==> config.mk <==
export PLATFORM = ihp-sg13g2
export DESIGN_NAME = calc2_port_responder
export DESIGN_NICKNAME = d
export VERILOG_FILES = /design/src/rtl/calc2_pkg.sv /design/src/rtl/calc2_resp_fifo.sv /design/src/rtl/calc2_port_responder.sv
export SDC_FILE = /design/constraint.sdc
export NUM_CORES = 1
export LEC_CHECK = 0
export ABC_AREA = 1
export BUFFER_PORTS_ARGS = -buffer_cell sg13g2_buf_2
export CAP_MARGIN = 20
export CORE_UTILIZATION = 35
export CTS_BUF_LIST = sg13g2_buf_4 sg13g2_buf_8 sg13g2_buf_16
export DETAILED_ROUTE_END_ITERATION = 6
export PLACE_DENSITY_LB_ADDON = 0.1
export SLEW_MARGIN = 5
export SYNTH_ARGS = -nofsm -noshare
export SYNTH_HDL_FRONTEND = slang
export SYNTH_SLANG_ARGS = --single-unit
==> constraint.sdc <==
create_clock -name c_clk -period 3.3 [get_ports c_clk]
set_input_delay 0.495 -clock c_clk [delete_from_list [all_inputs] [get_ports c_clk]]
set_output_delay 0.495 -clock c_clk [all_outputs]
set_load 0.005 [all_outputs]
==> src/rtl/calc2_pkg.sv <==
// Shared definitions for the calc2 port responder: command/response encodings,
// the response record carried through the exec pipes and queue, and the arithmetic helper.
package calc2_pkg;

    typedef enum logic [3:0] {
        CMD_IDLE = 4'd0,
        CMD_ADD  = 4'd1,
        CMD_SUB  = 4'd2,
        CMD_SHL  = 4'd5,
        CMD_SHR  = 4'd6
    } cmd_e;

    typedef enum logic [1:0] {
        RESP_NONE = 2'd0,
        RESP_OK   = 2'd1,
        RESP_ERR  = 2'd2
    } resp_e;

    typedef struct packed {
        resp_e       resp;
        logic [31:0] data;
        logic [1:0]  tag;
    } resp_t;

    typedef enum logic [0:0] {
        ST_IDLE = 1'b0,
        ST_OP2  = 1'b1
    } state_e;

    localparam int ADD_LAT_DEF   = 1;
    localparam int SHIFT_LAT_DEF = 2;
    localparam int Q_DEPTH_DEF   = 4;

    function automatic logic is_shift(input logic [3:0] cmd);
        return (cmd == CMD_SHL) || (cmd == CMD_SHR);
    endfunction

    // Error responses always carry zero data so the consumer never sees stale results.
    function automatic resp_t calc_exec(input logic [3:0]  cmd,
                                        input logic [31:0] op1,
                                        input logic [31:0] op2,
                                        input logic [1:0]  tag);
        resp_t       r;
        logic [32:0] sum;
        sum    = {1'b0, op1} + {1'b0, op2};
        r.resp = RESP_ERR;
        r.data = 32'd0;
        r.tag  = tag;
        case (cmd)
            CMD_ADD: begin
                if (!sum[32]) begin
                    r.resp = RESP_OK;
                    r.data = sum[31:0];
                end else begin
                    r.resp = RESP_ERR;
                end
            end
            CMD_SUB: begin
                if (op2 > op1) begin
                    r.resp = RESP_ERR;
                end else begin
                    r.resp = RESP_OK;
                    r.data = op1 - op2;
                end
            end
            CMD_SHL: begin
                r.resp = RESP_OK;
                r.data = op1 << op2[4:0];
            end
            CMD_SHR: begin
                r.resp = RESP_OK;
                r.data = op1 >> op2[4:0];
            end
            default: r.resp = RESP_ERR;
        endcase
        return r;
    endfunction

endpackage

==> src/rtl/calc2_resp_fifo.sv <==
// Response queue with two write ports (wr0 lands ahead of wr1) and one read port.
// Occupancy is tracked by a separate count so every slot is usable.
module calc2_resp_fifo
    import calc2_pkg::*;
#(
    parameter  int DEPTH = Q_DEPTH_DEF,
    localparam int PW    = (DEPTH > 1) ? $clog2(DEPTH) : 1,
    localparam int CW    = $clog2(DEPTH + 1)
) (
    input  logic          clk,
    input  logic          rst_n,
    input  logic          wr0_en,
    input  resp_t         wr0_data,
    input  logic          wr1_en,
    input  resp_t         wr1_data,
    input  logic          rd_en,
    output resp_t         rd_data,
    output logic          empty,
    output logic [CW-1:0] count
);

    resp_t         mem_q [DEPTH];
    resp_t         mem_d [DEPTH];
    logic [PW-1:0] wr_ptr_q, wr_ptr_d, rd_ptr_q, rd_ptr_d, wp1_s;
    logic [CW-1:0] count_q, count_d;
    logic          do_rd_s;

    function automatic logic [PW-1:0] ptr_inc(input logic [PW-1:0] p);
        if (p == PW'(DEPTH - 1)) begin
            return '0;
        end else begin
            return p + PW'(1);
        end
    endfunction

    // Next-state for storage, pointers and occupancy.
    always_comb begin
        do_rd_s  = rd_en && (count_q != '0);
        wp1_s    = wr0_en ? ptr_inc(wr_ptr_q) : wr_ptr_q;
        wr_ptr_d = wr1_en ? ptr_inc(wp1_s) : wp1_s;
        rd_ptr_d = do_rd_s ? ptr_inc(rd_ptr_q) : rd_ptr_q;
        count_d  = count_q + CW'(wr0_en) + CW'(wr1_en) - CW'(do_rd_s);
        for (int i = 0; i < DEPTH; i++) begin
            if (wr0_en && (wr_ptr_q == PW'(i))) begin
                mem_d[i] = wr0_data;
            end else if (wr1_en && (wp1_s == PW'(i))) begin
                mem_d[i] = wr1_data;
            end else begin
                mem_d[i] = mem_q[i];
            end
        end
    end

    // Queue state registers.
    always_ff @(posedge clk or negedge rst_n) begin
        if (!rst_n) begin
            wr_ptr_q <= '0;
            rd_ptr_q <= '0;
            count_q  <= '0;
            for (int i = 0; i < DEPTH; i++) begin
                mem_q[i] <= '0;
            end
        end else begin
            wr_ptr_q <= wr_ptr_d;
            rd_ptr_q <= rd_ptr_d;
            count_q  <= count_d;
            for (int i = 0; i < DEPTH; i++) begin
                mem_q[i] <= mem_d[i];
            end
        end
    end

    assign rd_data = mem_q[rd_ptr_q];
    assign empty   = (count_q == '0);
    assign count   = count_q;

    calc2_resp_fifo_chk #(.DEPTH(DEPTH)) u_chk (
        .clk    (clk),
        .rst_n  (rst_n),
        .count  (count_q),
        .wr0_en (wr0_en),
        .wr1_en (wr1_en),
        .rd_en  (do_rd_s)
    );

endmodule

// Overflow of the response queue means the outstanding limit was bypassed.
module calc2_resp_fifo_chk #(
    parameter  int DEPTH = 4,
    localparam int CW    = $clog2(DEPTH + 1)
) (
    input logic          clk,
    input logic          rst_n,
    input logic [CW-1:0] count,
    input logic          wr0_en,
    input logic          wr1_en,
    input logic          rd_en
);

    a_no_overflow: assert property (@(posedge clk) disable iff (!rst_n)
        (int'(count) + int'(wr0_en) + int'(wr1_en) - int'(rd_en)) <= DEPTH);

endmodule

==> src/rtl/calc2_port_responder.sv <==
// Responder for one calc2 port: two-cycle request capture, latency-matched exec pipes,
// response queue and a registered output stage; requests beyond the outstanding limit are dropped.
module calc2_port_responder
    import calc2_pkg::*;
#(
    parameter int ADD_LAT   = ADD_LAT_DEF,
    parameter int SHIFT_LAT = SHIFT_LAT_DEF,
    parameter int Q_DEPTH   = Q_DEPTH_DEF
) (
    input  logic        c_clk,
    input  logic        reset,
    input  logic [3:0]  cmd_in,
    input  logic [31:0] data_in,
    input  logic [1:0]  tag_in,
    output logic [1:0]  out_resp,
    output logic [31:0] out_data,
    output logic [1:0]  out_tag,
    output logic        err_drop
);

    localparam int CW = $clog2(Q_DEPTH + 1);
    localparam int OW = $clog2(Q_DEPTH + ADD_LAT + SHIFT_LAT + 1);

    state_e               state_q, state_d;
    logic [3:0]           cmd_q, cmd_d;
    logic [1:0]           tag_q, tag_d;
    logic [31:0]          op1_q, op1_d;
    logic                 err_drop_q, err_drop_d;
    logic [ADD_LAT-1:0]   sp_vld_q, sp_vld_d;
    resp_t                sp_ent_q [ADD_LAT];
    resp_t                sp_ent_d [ADD_LAT];
    logic [SHIFT_LAT-1:0] lp_vld_q, lp_vld_d;
    resp_t                lp_ent_q [SHIFT_LAT];
    resp_t                lp_ent_d [SHIFT_LAT];
    resp_t                out_q, out_d;

    logic                 issue_s, shift_s, fifo_empty_s;
    resp_t                exec_s, fifo_rd_s;
    logic [CW-1:0]        fifo_count_s;
    logic [OW-1:0]        outstanding_s;

    assign exec_s  = calc_exec(cmd_q, op1_q, data_in, tag_q);
    assign shift_s = is_shift(cmd_q);

    // Outstanding work: everything still in a pipe or waiting in the queue.
    always_comb begin
        outstanding_s = OW'(fifo_count_s);
        for (int i = 0; i < ADD_LAT; i++) begin
            outstanding_s = outstanding_s + OW'(sp_vld_q[i]);
        end
        for (int i = 0; i < SHIFT_LAT; i++) begin
            outstanding_s = outstanding_s + OW'(lp_vld_q[i]);
        end
    end

    // Request FSM; the drop decision is taken on the cmd cycle so err_drop shows in the op2 cycle.
    always_comb begin
        state_d    = state_q;
        cmd_d      = cmd_q;
        tag_d      = tag_q;
        op1_d      = op1_q;
        err_drop_d = 1'b0;
        issue_s    = 1'b0;
        case (state_q)
            ST_IDLE: begin
                if (cmd_in != 4'd0) begin
                    cmd_d      = cmd_in;
                    tag_d      = tag_in;
                    op1_d      = data_in;
                    err_drop_d = (outstanding_s >= OW'(Q_DEPTH));
                    state_d    = ST_OP2;
                end else begin
                    state_d = ST_IDLE;
                end
            end
            ST_OP2: begin
                issue_s = !err_drop_q;
                state_d = ST_IDLE;
            end
            default: state_d = ST_IDLE;
        endcase
    end

    // Exec pipes: the result is computed at issue and delayed to match the command latency.
    always_comb begin
        sp_vld_d[0] = issue_s && !shift_s;
        sp_ent_d[0] = exec_s;
        for (int i = 1; i < ADD_LAT; i++) begin
            sp_vld_d[i] = sp_vld_q[i-1];
            sp_ent_d[i] = sp_ent_q[i-1];
        end
        lp_vld_d[0] = issue_s && shift_s;
        lp_ent_d[0] = exec_s;
        for (int i = 1; i < SHIFT_LAT; i++) begin
            lp_vld_d[i] = lp_vld_q[i-1];
            lp_ent_d[i] = lp_ent_q[i-1];
        end
    end

    // Output stage presents one queued response per cycle, zero otherwise.
    always_comb begin
        if (fifo_empty_s) begin
            out_d = '0;
        end else begin
            out_d = fifo_rd_s;
        end
    end

    // All responder state; reset flushes in-flight work without responding.
    always_ff @(posedge c_clk or negedge reset) begin
        if (!reset) begin
            state_q    <= ST_IDLE;
            cmd_q      <= 4'd0;
            tag_q      <= 2'd0;
            op1_q      <= 32'd0;
            err_drop_q <= 1'b0;
            sp_vld_q   <= '0;
            lp_vld_q   <= '0;
            out_q      <= '0;
            for (int i = 0; i < ADD_LAT; i++) begin
                sp_ent_q[i] <= '0;
            end
            for (int i = 0; i < SHIFT_LAT; i++) begin
                lp_ent_q[i] <= '0;
            end
        end else begin
            state_q    <= state_d;
            cmd_q      <= cmd_d;
            tag_q      <= tag_d;
            op1_q      <= op1_d;
            err_drop_q <= err_drop_d;
            sp_vld_q   <= sp_vld_d;
            lp_vld_q   <= lp_vld_d;
            out_q      <= out_d;
            for (int i = 0; i < ADD_LAT; i++) begin
                sp_ent_q[i] <= sp_ent_d[i];
            end
            for (int i = 0; i < SHIFT_LAT; i++) begin
                lp_ent_q[i] <= lp_ent_d[i];
            end
        end
    end

    // Issue is at most every other cycle and SHIFT_LAT >= ADD_LAT, so when both pipes
    // complete on one edge the long-pipe entry is always the older one: it takes wr0.
    calc2_resp_fifo #(.DEPTH(Q_DEPTH)) u_fifo (
        .clk      (c_clk),
        .rst_n    (reset),
        .wr0_en   (lp_vld_q[SHIFT_LAT-1]),
        .wr0_data (lp_ent_q[SHIFT_LAT-1]),
        .wr1_en   (sp_vld_q[ADD_LAT-1]),
        .wr1_data (sp_ent_q[ADD_LAT-1]),
        .rd_en    (!fifo_empty_s),
        .rd_data  (fifo_rd_s),
        .empty    (fifo_empty_s),
        .count    (fifo_count_s)
    );

    assign out_resp = out_q.resp;
    assign out_data = out_q.data;
    assign out_tag  = out_q.tag;
    assign err_drop = err_drop_q;

endmodule
# ---- Word level (Yosys, flattened, before mapping)
# Cells that the tools add are included.
dict set report word_totals {
  in_bits 40
  register_bits 302
  wordCells 114
  latch_bits 0
  romBits 0
  mem_count 0
  ram_bits 0
}
dict set report op_classes {
  n_shift 2
  n_eq_ne 11
  reduce_logical 26
  magnitude_cmp 3
  addsub 11
  mux 28
  n_mul 0
  n_div 0
  bitwise_logic 2
}
# operator n
set ops {}
lappend ops {{$mux W36} 11}
lappend ops {{$pmux W32 S4} 1}
lappend ops {{$bmux W36 S2} 1}
lappend ops {{$mux W32} 2}
lappend ops {{$add A32 B32 Y33} 1}
lappend ops {{$gt A32 B32 Y1} 1}
lappend ops {{$shl A32 B5 Y32} 1}
lappend ops {{$shr A32 B5 Y32} 1}
lappend ops {{$sub A32 B32 Y32} 1}
lappend ops {{$add A3 B1 Y3} 5}
lappend ops {{$mux W2} 7}
lappend ops {{$logic_and A1 B1 Y1} 11}
lappend ops {{$eq A2 B2 Y1 const B} 5}
lappend ops {{$eq A4 B3 Y1 const B} 2}
lappend ops {{$reduce_bool A2 Y1} 4}
lappend ops {{$add A2 B1 Y2 const B} 3}
lappend ops {{$ge A3 B3 Y1 const B} 2}
lappend ops {{$pmux W2 S3} 1}
lappend ops {{$eq A2 B1 Y1 const B} 2}
lappend ops {{$eq A4 B1 Y1 const B} 1}
lappend ops {{$eq A4 B2 Y1 const B} 1}
lappend ops {{$logic_not A2 Y1} 2}
lappend ops {{$mux W1} 4}
lappend ops {{$reduce_bool A4 Y1} 1}
lappend ops {{other kinds (10)} 12}

# ---- Depth between registers and ports, before layout
# Gate-level depths: netlist of the first run.
dict set report logic_depth {
  word_depth 7
  ltp_mapped 44
  ltp_nobuf 39
}

# ---- Modules after synthesis
# A second synthesis of the first run with hierarchy kept.
dict set report hier_totals {
  hier_cells 2583
  hier_area_um2 36208.4
}
# mod area_each_um2 cells_each n_inst
set by_module_without_submodules {}
lappend by_module_without_submodules {calc2_port_responder 19882.0 1501 1}
lappend by_module_without_submodules {calc2_resp_fifo 16326.4 1082 1}

# ---- Worst setup path after synthesis of the first run
# Ideal clock, no wire load.
dict set report synth_timing {
  kind {input to register}
  start {input port data_in[1]}
  end {register lp_ent_q, in the netlist lp_ent_d[33]}
  required_time_ps 3183
  setup_slack_ps 481
  t_arrival_ps 2702
  path_stages 34
  cell_sequence {buf_8 buf_16 xnor2_1 nand2_2 nand3_1 nand3_1 nand2_2 nand2_2 a21oi_2 nand2_2 nand3_1 and2_2 inv_2 o21ai_1 nand2_2 o21ai_1 nand2_2 nand2_2 nand2_2 nand2_2 nand2_2 nand2_2 nand2_2 nand2_2 nand3_1 nand2_2 nand2_2 nand2_2 nand2_2 a21oi_2 buf_8 buf_16 nand3_1 nand2_2}
}
# element line
set synth_lines {}
lappend synth_lines {{start: declaration} calc2_port_responder.sv:13} ;# input logic [31:0] data_in,
lappend synth_lines {{end signal: indexed assignment} calc2_port_responder.sv:139} ;# lp_ent_q[i] <= lp_ent_d[i];
lappend synth_lines {{end: declaration} calc2_port_responder.sv:33} ;# resp_t lp_ent_q [SHIFT_LAT];

==> run summary, run 1 <==
Sink Count: 302
mux cell area share after synthesis: 2.18%
post-synthesis compound-gate area fraction: 21.8%
Syn Nets: 2690
antenna violations before repair: 0
largest net degree at the start of global routing: 9
sw frac: 29.1%
CTS tree: built
Seq/Total Area, Yosys: 42.3%
final instance count without filler cells: 2854
clock share of power: 22.6%
routability cong.: 0.499
CP max stage delay: 0.14 ns
DIE AREA: 123000 sq um
CTS Buf Count: 47
run status: finished, final reports clean
Post-Synthesis Cells: 2650
Pre-antenna DRT Iters: 5
# port buffers: 76
initial core utilization: 35.3%
row count: 83
Startpoint Class: input port
H-tree levels: 3
Power Internal: 0.0104 W
Max-slew headroom: 65.8%
post-route ant nets: 0
Final Cycle Share: 93.3%
pwr/cell area: 385 nW/um^2
ANT cells: 0
Logic pwr share: 27.3%
crit-path most repeated cell: nand2_2
I/O Pins: 77
ys flop type: dfrbpq_1
main combinational cell family by area after synthesis: compound AO/OA/AOI/OAI gates
CP Capture Type: flip-flop
main area contributors after synthesis: dfrbpq_1 42%, a21oi_1 11%, o21ai_1 8.5%
leading cell type in the layout, fill and taps excluded: a21oi_1
share of cells above drive strength 1: 8.34%
maxcap violations: 0
Synth area leader: dfrbpq_1
area of the mapped netlist: 34900 sq um
Core ar.: 98900 sq um
# DRC: 0
min-delay worst type: reg2reg
CP required: 3.45 ns
worst-margin pin slew: 0.857 ns
Nets: 2892
TAP cells: 0
most frequent cells in the layout: 438 x a21oi_1, 390 x nand2_1, 327 x o21ai_1
clock root buffer: buf_16
slowest library cell on the worst path: buf_4
chip width: 351 um
post-synthesis simple-gate area fraction: 21.5%
DR WL/cell: 28.8 um
DR vias: 17900
routed vias/inst: 6.26
R2R Setup Slk: 0.28 ns
synthesized-area fraction occupied by xor and xnor cells: 2.24%
CP max FO: 7
final WL: 82200 um
Post-DP HPWL: 66400 um
final setup vio count: 0
Worst-Skew Late Latency: 0.28 ns
vias in the first global route: 18200
kind of critical path: in2reg
All-Layer GR Usage: 8.62%
P&R area growth vs syn: 9.01%
grt total ovfl: 0
fmax: 325 MHz
Max VDD drop: 8.47 mV
first-pass GRT wire length: 124000 um
max-fanout violation count: 0
Max Transition Viols Final: 0
Yosys top cell area share: 42.3%
switching power: 0.00427 W
skew final: 0.0110 ns
die height: 351 um
Starting DRT DRC Count: 909
yosys warns: 1
Pleak: 3960 nW
part of the power in registers: 50.1%
RSZ-0062 raised after global routing: no
hold_buf cts: 0
Syn Area/Cell: 13.2 sq um
clock buffer depth: 3
#FFs+latches synth: 302
Yosys cell types: 34
Worst EP arrival: 3.23 ns
Placed Instances: 2798
Final Hold Vio Count: 0
setup TNS: 0 ns
Reg clk slew, reported paths: 0.02 ns
Final min period: 3.08 ns
-- cells by family after synthesis --
| family | after synthesis |
|---|---|
| AOI/OAI and AO/OA | 815 |
| xor gates and xnor gates | 54 |
| and+or+nand+nor | 946 |
| muxes | 42 |
| DFF | 302 |
| buffers and inverters | 491 |
-- power groups by stage --
stage | Combinational, W | Sequential, W | Clock [W]
after global placement | 0.00401 | 0.00738 | 0
after detailed placement | 0.00402 | 0.00739 | 0
after floorplan | 0.00285 | 0.00711 | 0
after CTS | 0.00404 | 0.00735 | 0.00337
after global routing | 0.00455 | 0.00745 | 0.00350
final | 0.00400 | 0.00734 | 0.00332
-- cell type report --
cell class                      count  area [sq um]
Fill cell                        6434         60800
Inverter                          282          1570
Clock buffer                       49          2220
Timing Repair Buffer              362          2810
Multi-Input combinational cell   1857         16700
Clock inverter                      2          10.9
Sequential cell                   302         14800
-- what timing repair did --
| action | 4_1_cts | 5_1_grt |
|---|---|---|
| resized for setup | 0 | 2 |
| endpoints found under the setup margin | 0 | 4 |
| setup buffers | 0 | 5 |
| hold endpoints to repair | 0 | 0 |
-- Yosys cell counts, types with 10 or more instances --
library cell and number:
a21o_1 15, a21oi_1 438, a221oi_1 26, buf_1 183, dfrbpq_1 302, inv_1 275, mux2_1 42, nand2_1 390
nand2_2 78, nand2b_1 29, nand3_1 74, nor2_1 313, nor2b_1 16, nor3_1 10, o21ai_1 327, xnor2_1 47
-- worst max-delay path: cells and delay by family --
| kind | cells | cell delay [ns] |
|---|---|---|
| AND/OR/NAND/NOR | 36 | 2.24 |
| AO/OA/AOI/OAI | 1 | 0.05 |
| buffers and inverters | 4 | 0.43 |
-- registers in the layout, summed over array words and instances, names as in the netlist --
register	count
u_fifo.mem_q	144
lp_ent_d	36
lp_ent_q	36
op1_q	32
out_data	32
cmd_q	4
u_fifo.count	3
lp_vld_q	2
out_resp	2
out_tag	2
tag_q	2
u_fifo.rd_ptr_q	2
u_fifo.wr_ptr_q	2
err_drop	1
sp_vld_q	1
state_q	1
-- stage by stage --
stage	total power, W	worst slack (ns)	util [%]	hold WS [ns]	cell area [sq um]
after floorplan	0.00996	0.481	-	0.193	34900
after global placement	0.0114	0.00752	36.2	0.216	35800
after detailed placement	0.0114	-0.0363	36.2	0.216	35800
after CTS	0.0148	0.264	38.5	0.219	38000
after global routing	0.0155	0.0135	38.5	0.200	38100
final	0.0147	0.222	38.5	0.221	38100
-- layer usage --
metal | part of all wire, % | wire length [um] | vias to the layer above | global-route usage [%]
Metal5 | 0.021 | 17 | - | 0
Metal4 | 3.7 | 3010 | 4 | 0.452
Metal3 | 48 | 39400 | 363 | 14.9
Metal2 | 48 | 39800 | 8215 | 19.5
Metal1 | - | - | 9270 | -
-- worst paths after layout --
kind | cells past startpoint | to | startpoint
setup / recovery | 41 | lp_ent_d[2] | data_in[3]
hold / removal | 0 | lp_vld_q[1] | lp_vld_q[0]
setup reg to reg | 41 | lp_ent_d[2] | op1_q[3]
hold reg to reg | 0 | lp_vld_q[1] | lp_vld_q[0]
max in group asynchronous | 5 | u_fifo.mem_q[138] | reset
min in group asynchronous | 1 | lp_ent_d[33] | reset
Power figures use the tool's default switching activity.
==> run 2, diff against run 1 <==
--- a/config.mk
+++ b/config.mk
@@ -8,6 +8,7 @@
 export ABC_AREA = 1
 export BUFFER_PORTS_ARGS = -buffer_cell sg13g2_buf_2
 export CAP_MARGIN = 20
+export CORE_ASPECT_RATIO = 0.8
 export CORE_UTILIZATION = 35
 export CTS_BUF_LIST = sg13g2_buf_4 sg13g2_buf_8 sg13g2_buf_16
 export DETAILED_ROUTE_END_ITERATION = 6
==> constraint.sdc (replaced) <==
create_clock -name c_clk -period 3.3 [get_ports c_clk]
set_input_delay 0.66 -clock c_clk [delete_from_list [all_inputs] [get_ports c_clk]]
set_output_delay 0.66 -clock c_clk [all_outputs]
set_load 0.005 [all_outputs]
==> run 2 against run 1 <==
Effect of this change:
- setup slack gained 0.0023 ns
- non-clock buffer count is 25 higher
- first-iteration DRC count increased by 8.6%
- clock power is essentially flat
- sequential share of layout area shrank 0.23 points
- cell area increased by 0.59%
- fmax about the same
- wire length rose by 3.7%
- flip-flop and latch count did not move
- utilization grew 0.33 points
- register-to-register slack gained 0.12 ns
- largest cell class unchanged
==> run summary, run 2 (synthesized netlist as in run 1, its figures left out) <==
Worst EP arrival: 3.22 ns (about the same)
Core ar.: 98700 sq um (-0.26%)
grt total ovfl: 0 (unchanged)
share of cells above drive strength 1: 8.30% (-0.035 points)
DIE AREA: 123000 sq um (+0.11%)
ANT cells: 0 (unchanged)
CTS Buf Count: 47 (unchanged)
worst hold slack: 0.211 ns (-0.00998 ns)
filler instances: 6470 (+0.56%)
Metal2 GRT Util: 19.5% (about the same)
routability cong.: 0.537 (+7.5%)
CP max stage delay: 0.19 ns (+0.05 ns)
maxcap violations: 0 (unchanged)
final instance count without filler cells: 2878 (+0.84%)
antenna violations before repair: 0 (unchanged)
Final Hold Vio Count: 0 (unchanged)
routed vias/inst: 6.18 (-1.2%)
Worst-Skew Late Latency: 0.28 ns (about the same)
max-fanout violation count: 0 (unchanged)
Nets: 2917 (+0.86%)
H-tree levels: 3 (unchanged)
Pre-antenna DRT Iters: 5 (unchanged)
Pleak: 3930 nW (-0.90%)
DR vias: 17800 (-0.40%)
CP max FO: 5 (-2)
register name with the most flops: u_fifo.mem_q
multi-input combinational cell area: 16700 sq um (unchanged)
vias in the first global route: 18400 (+1.0%)
Post-DP HPWL: 69100 um (+4.1%)
Placed Instances: 2828 (+1.1%)
kind of critical path: in2reg
Max-slew headroom: 67.0% (+1.2 points)
# port buffers: 76 (unchanged)
clock root buffer: buf_16
RSZ-0062 raised after global routing: no
DR WL/cell: 29.6 um (+2.8%)
Setup Buffers After CTS: 0 (unchanged)
CTS tree: built
pwr/cell area: 385 nW/um^2 (about the same)
fmax: 325 MHz (about the same)
Sink Count: 302 (unchanged)
TAP cells: 0 (unchanged)
largest net degree at the start of global routing: 9 (unchanged)
I/O Pins: 77 (unchanged)
CP required: 3.45 ns (about the same)
most frequent cells in the layout: 438 x a21oi_1, 390 x nand2_1, 327 x o21ai_1
Starting DRT DRC Count: 987 (+8.6%)
leading cell type in the layout, fill and taps excluded: a21oi_1
clock buffer depth: 3 (unchanged)
run status: finished, final reports clean
skew final: 0.0161 ns (+0.00511 ns)
Reg clk slew, reported paths: 0.02 ns (about the same)
Largest register FFs: 144 (unchanged)
final WL: 85200 um (+3.7%)
Max Transition Viols Final: 0 (unchanged)
Max VDD drop: 8.83 mV (+4.2%)
Metal3 Usage GRT: 16.0% (+1.1 points)
Startpoint Class: input port
first-pass GRT wire length: 129000 um (+3.7%)
die height: 318 um (-9.5%)
initial core utilization: 35.4% (+0.092 points)
Final min period: 3.08 ns (-0.00232 ns)
Register Area: 14800 sq um (about the same)
Metal4 GRT Util: 0.244% (-0.21 points)
All-Layer GR Usage: 8.89% (+0.27 points)
crit-path most repeated cell: nand2_2
final setup vio count: 0 (unchanged)
chip width: 388 um (+11%)
# DRC: 0 (unchanged)
gr busiest metal: Metal2
CP Capture Type: flip-flop
min-delay worst type: reg2reg
P&R area growth vs syn: 9.66%
CTS resizes: 0 (unchanged)
row count: 74 (-11%)
slowest library cell on the worst path: buf_1
Final Cycle Share: 93.2% (about the same)
worst-margin pin slew: 0.827 ns (-0.0295 ns)
hold_buf cts: 0 (unchanged)
post-route ant nets: 0 (unchanged)
[run 2: report_power, final]
group | switching, W | internal [W]
clock network | 0.00114 | 0.00216
logic | 0.00266 | 0.00144
registers | 0.000534 | 0.00682
[run 2: path summary, 6_finish.rpt]
path,startpoint,endpoint,slack [ns],cells after the start
max,data_in[1],lp_ent_d[16],0.22,41
min,tag_q[1],lp_ent_d[1],0.21,0
max reg2reg,op1_q[1],lp_ent_d[16],0.40,40
min reg2reg,tag_q[1],lp_ent_d[1],0.21,0
max in group asynchronous,reset,lp_ent_q[6],1.74,5
min in group asynchronous,reset,u_fifo.mem_q[99],0.80,2
[run 2: through the flow]
stage               utilization (%)  setup TNS [ns]  total power [W]  setup slack (ns)  cell area, sq um
global placement               36.6        -0.00455           0.0115          -0.00455             36100
CTS                            38.8               0           0.0149             0.266             38300
global route                   38.8               0           0.0156            0.0402             38300
finish                         38.8               0           0.0148             0.225             38300
floorplan                         -               0          0.00996             0.316             34900
detailed placement             36.6         -0.0519           0.0115           -0.0516             36100
[run 2: layer usage]
metal | vias to the layer above | wire length, um
Metal5 | - | 154
Metal4 | 6 | 2190
Metal3 | 294 | 41300
Metal2 | 8180 | 41500
Metal1 | 9300 | -
[run 2: cell type report]
cell class	instances	area share (%)
Timing Repair Buffer	387	7.93
Multi-Input combinational cell	1857	43.6
Clock inverter	1	0.0189
Sequential cell	302	38.6
Clock buffer	49	5.80
Inverter	282	4.09
[run 2: critical path, delay by kind of cell]
kind	cells	cell delay [ns]
AO/OA/AOI/OAI	2	0.11
buffers and inverters	3	0.33
AND/OR/NAND/NOR	36	2.11
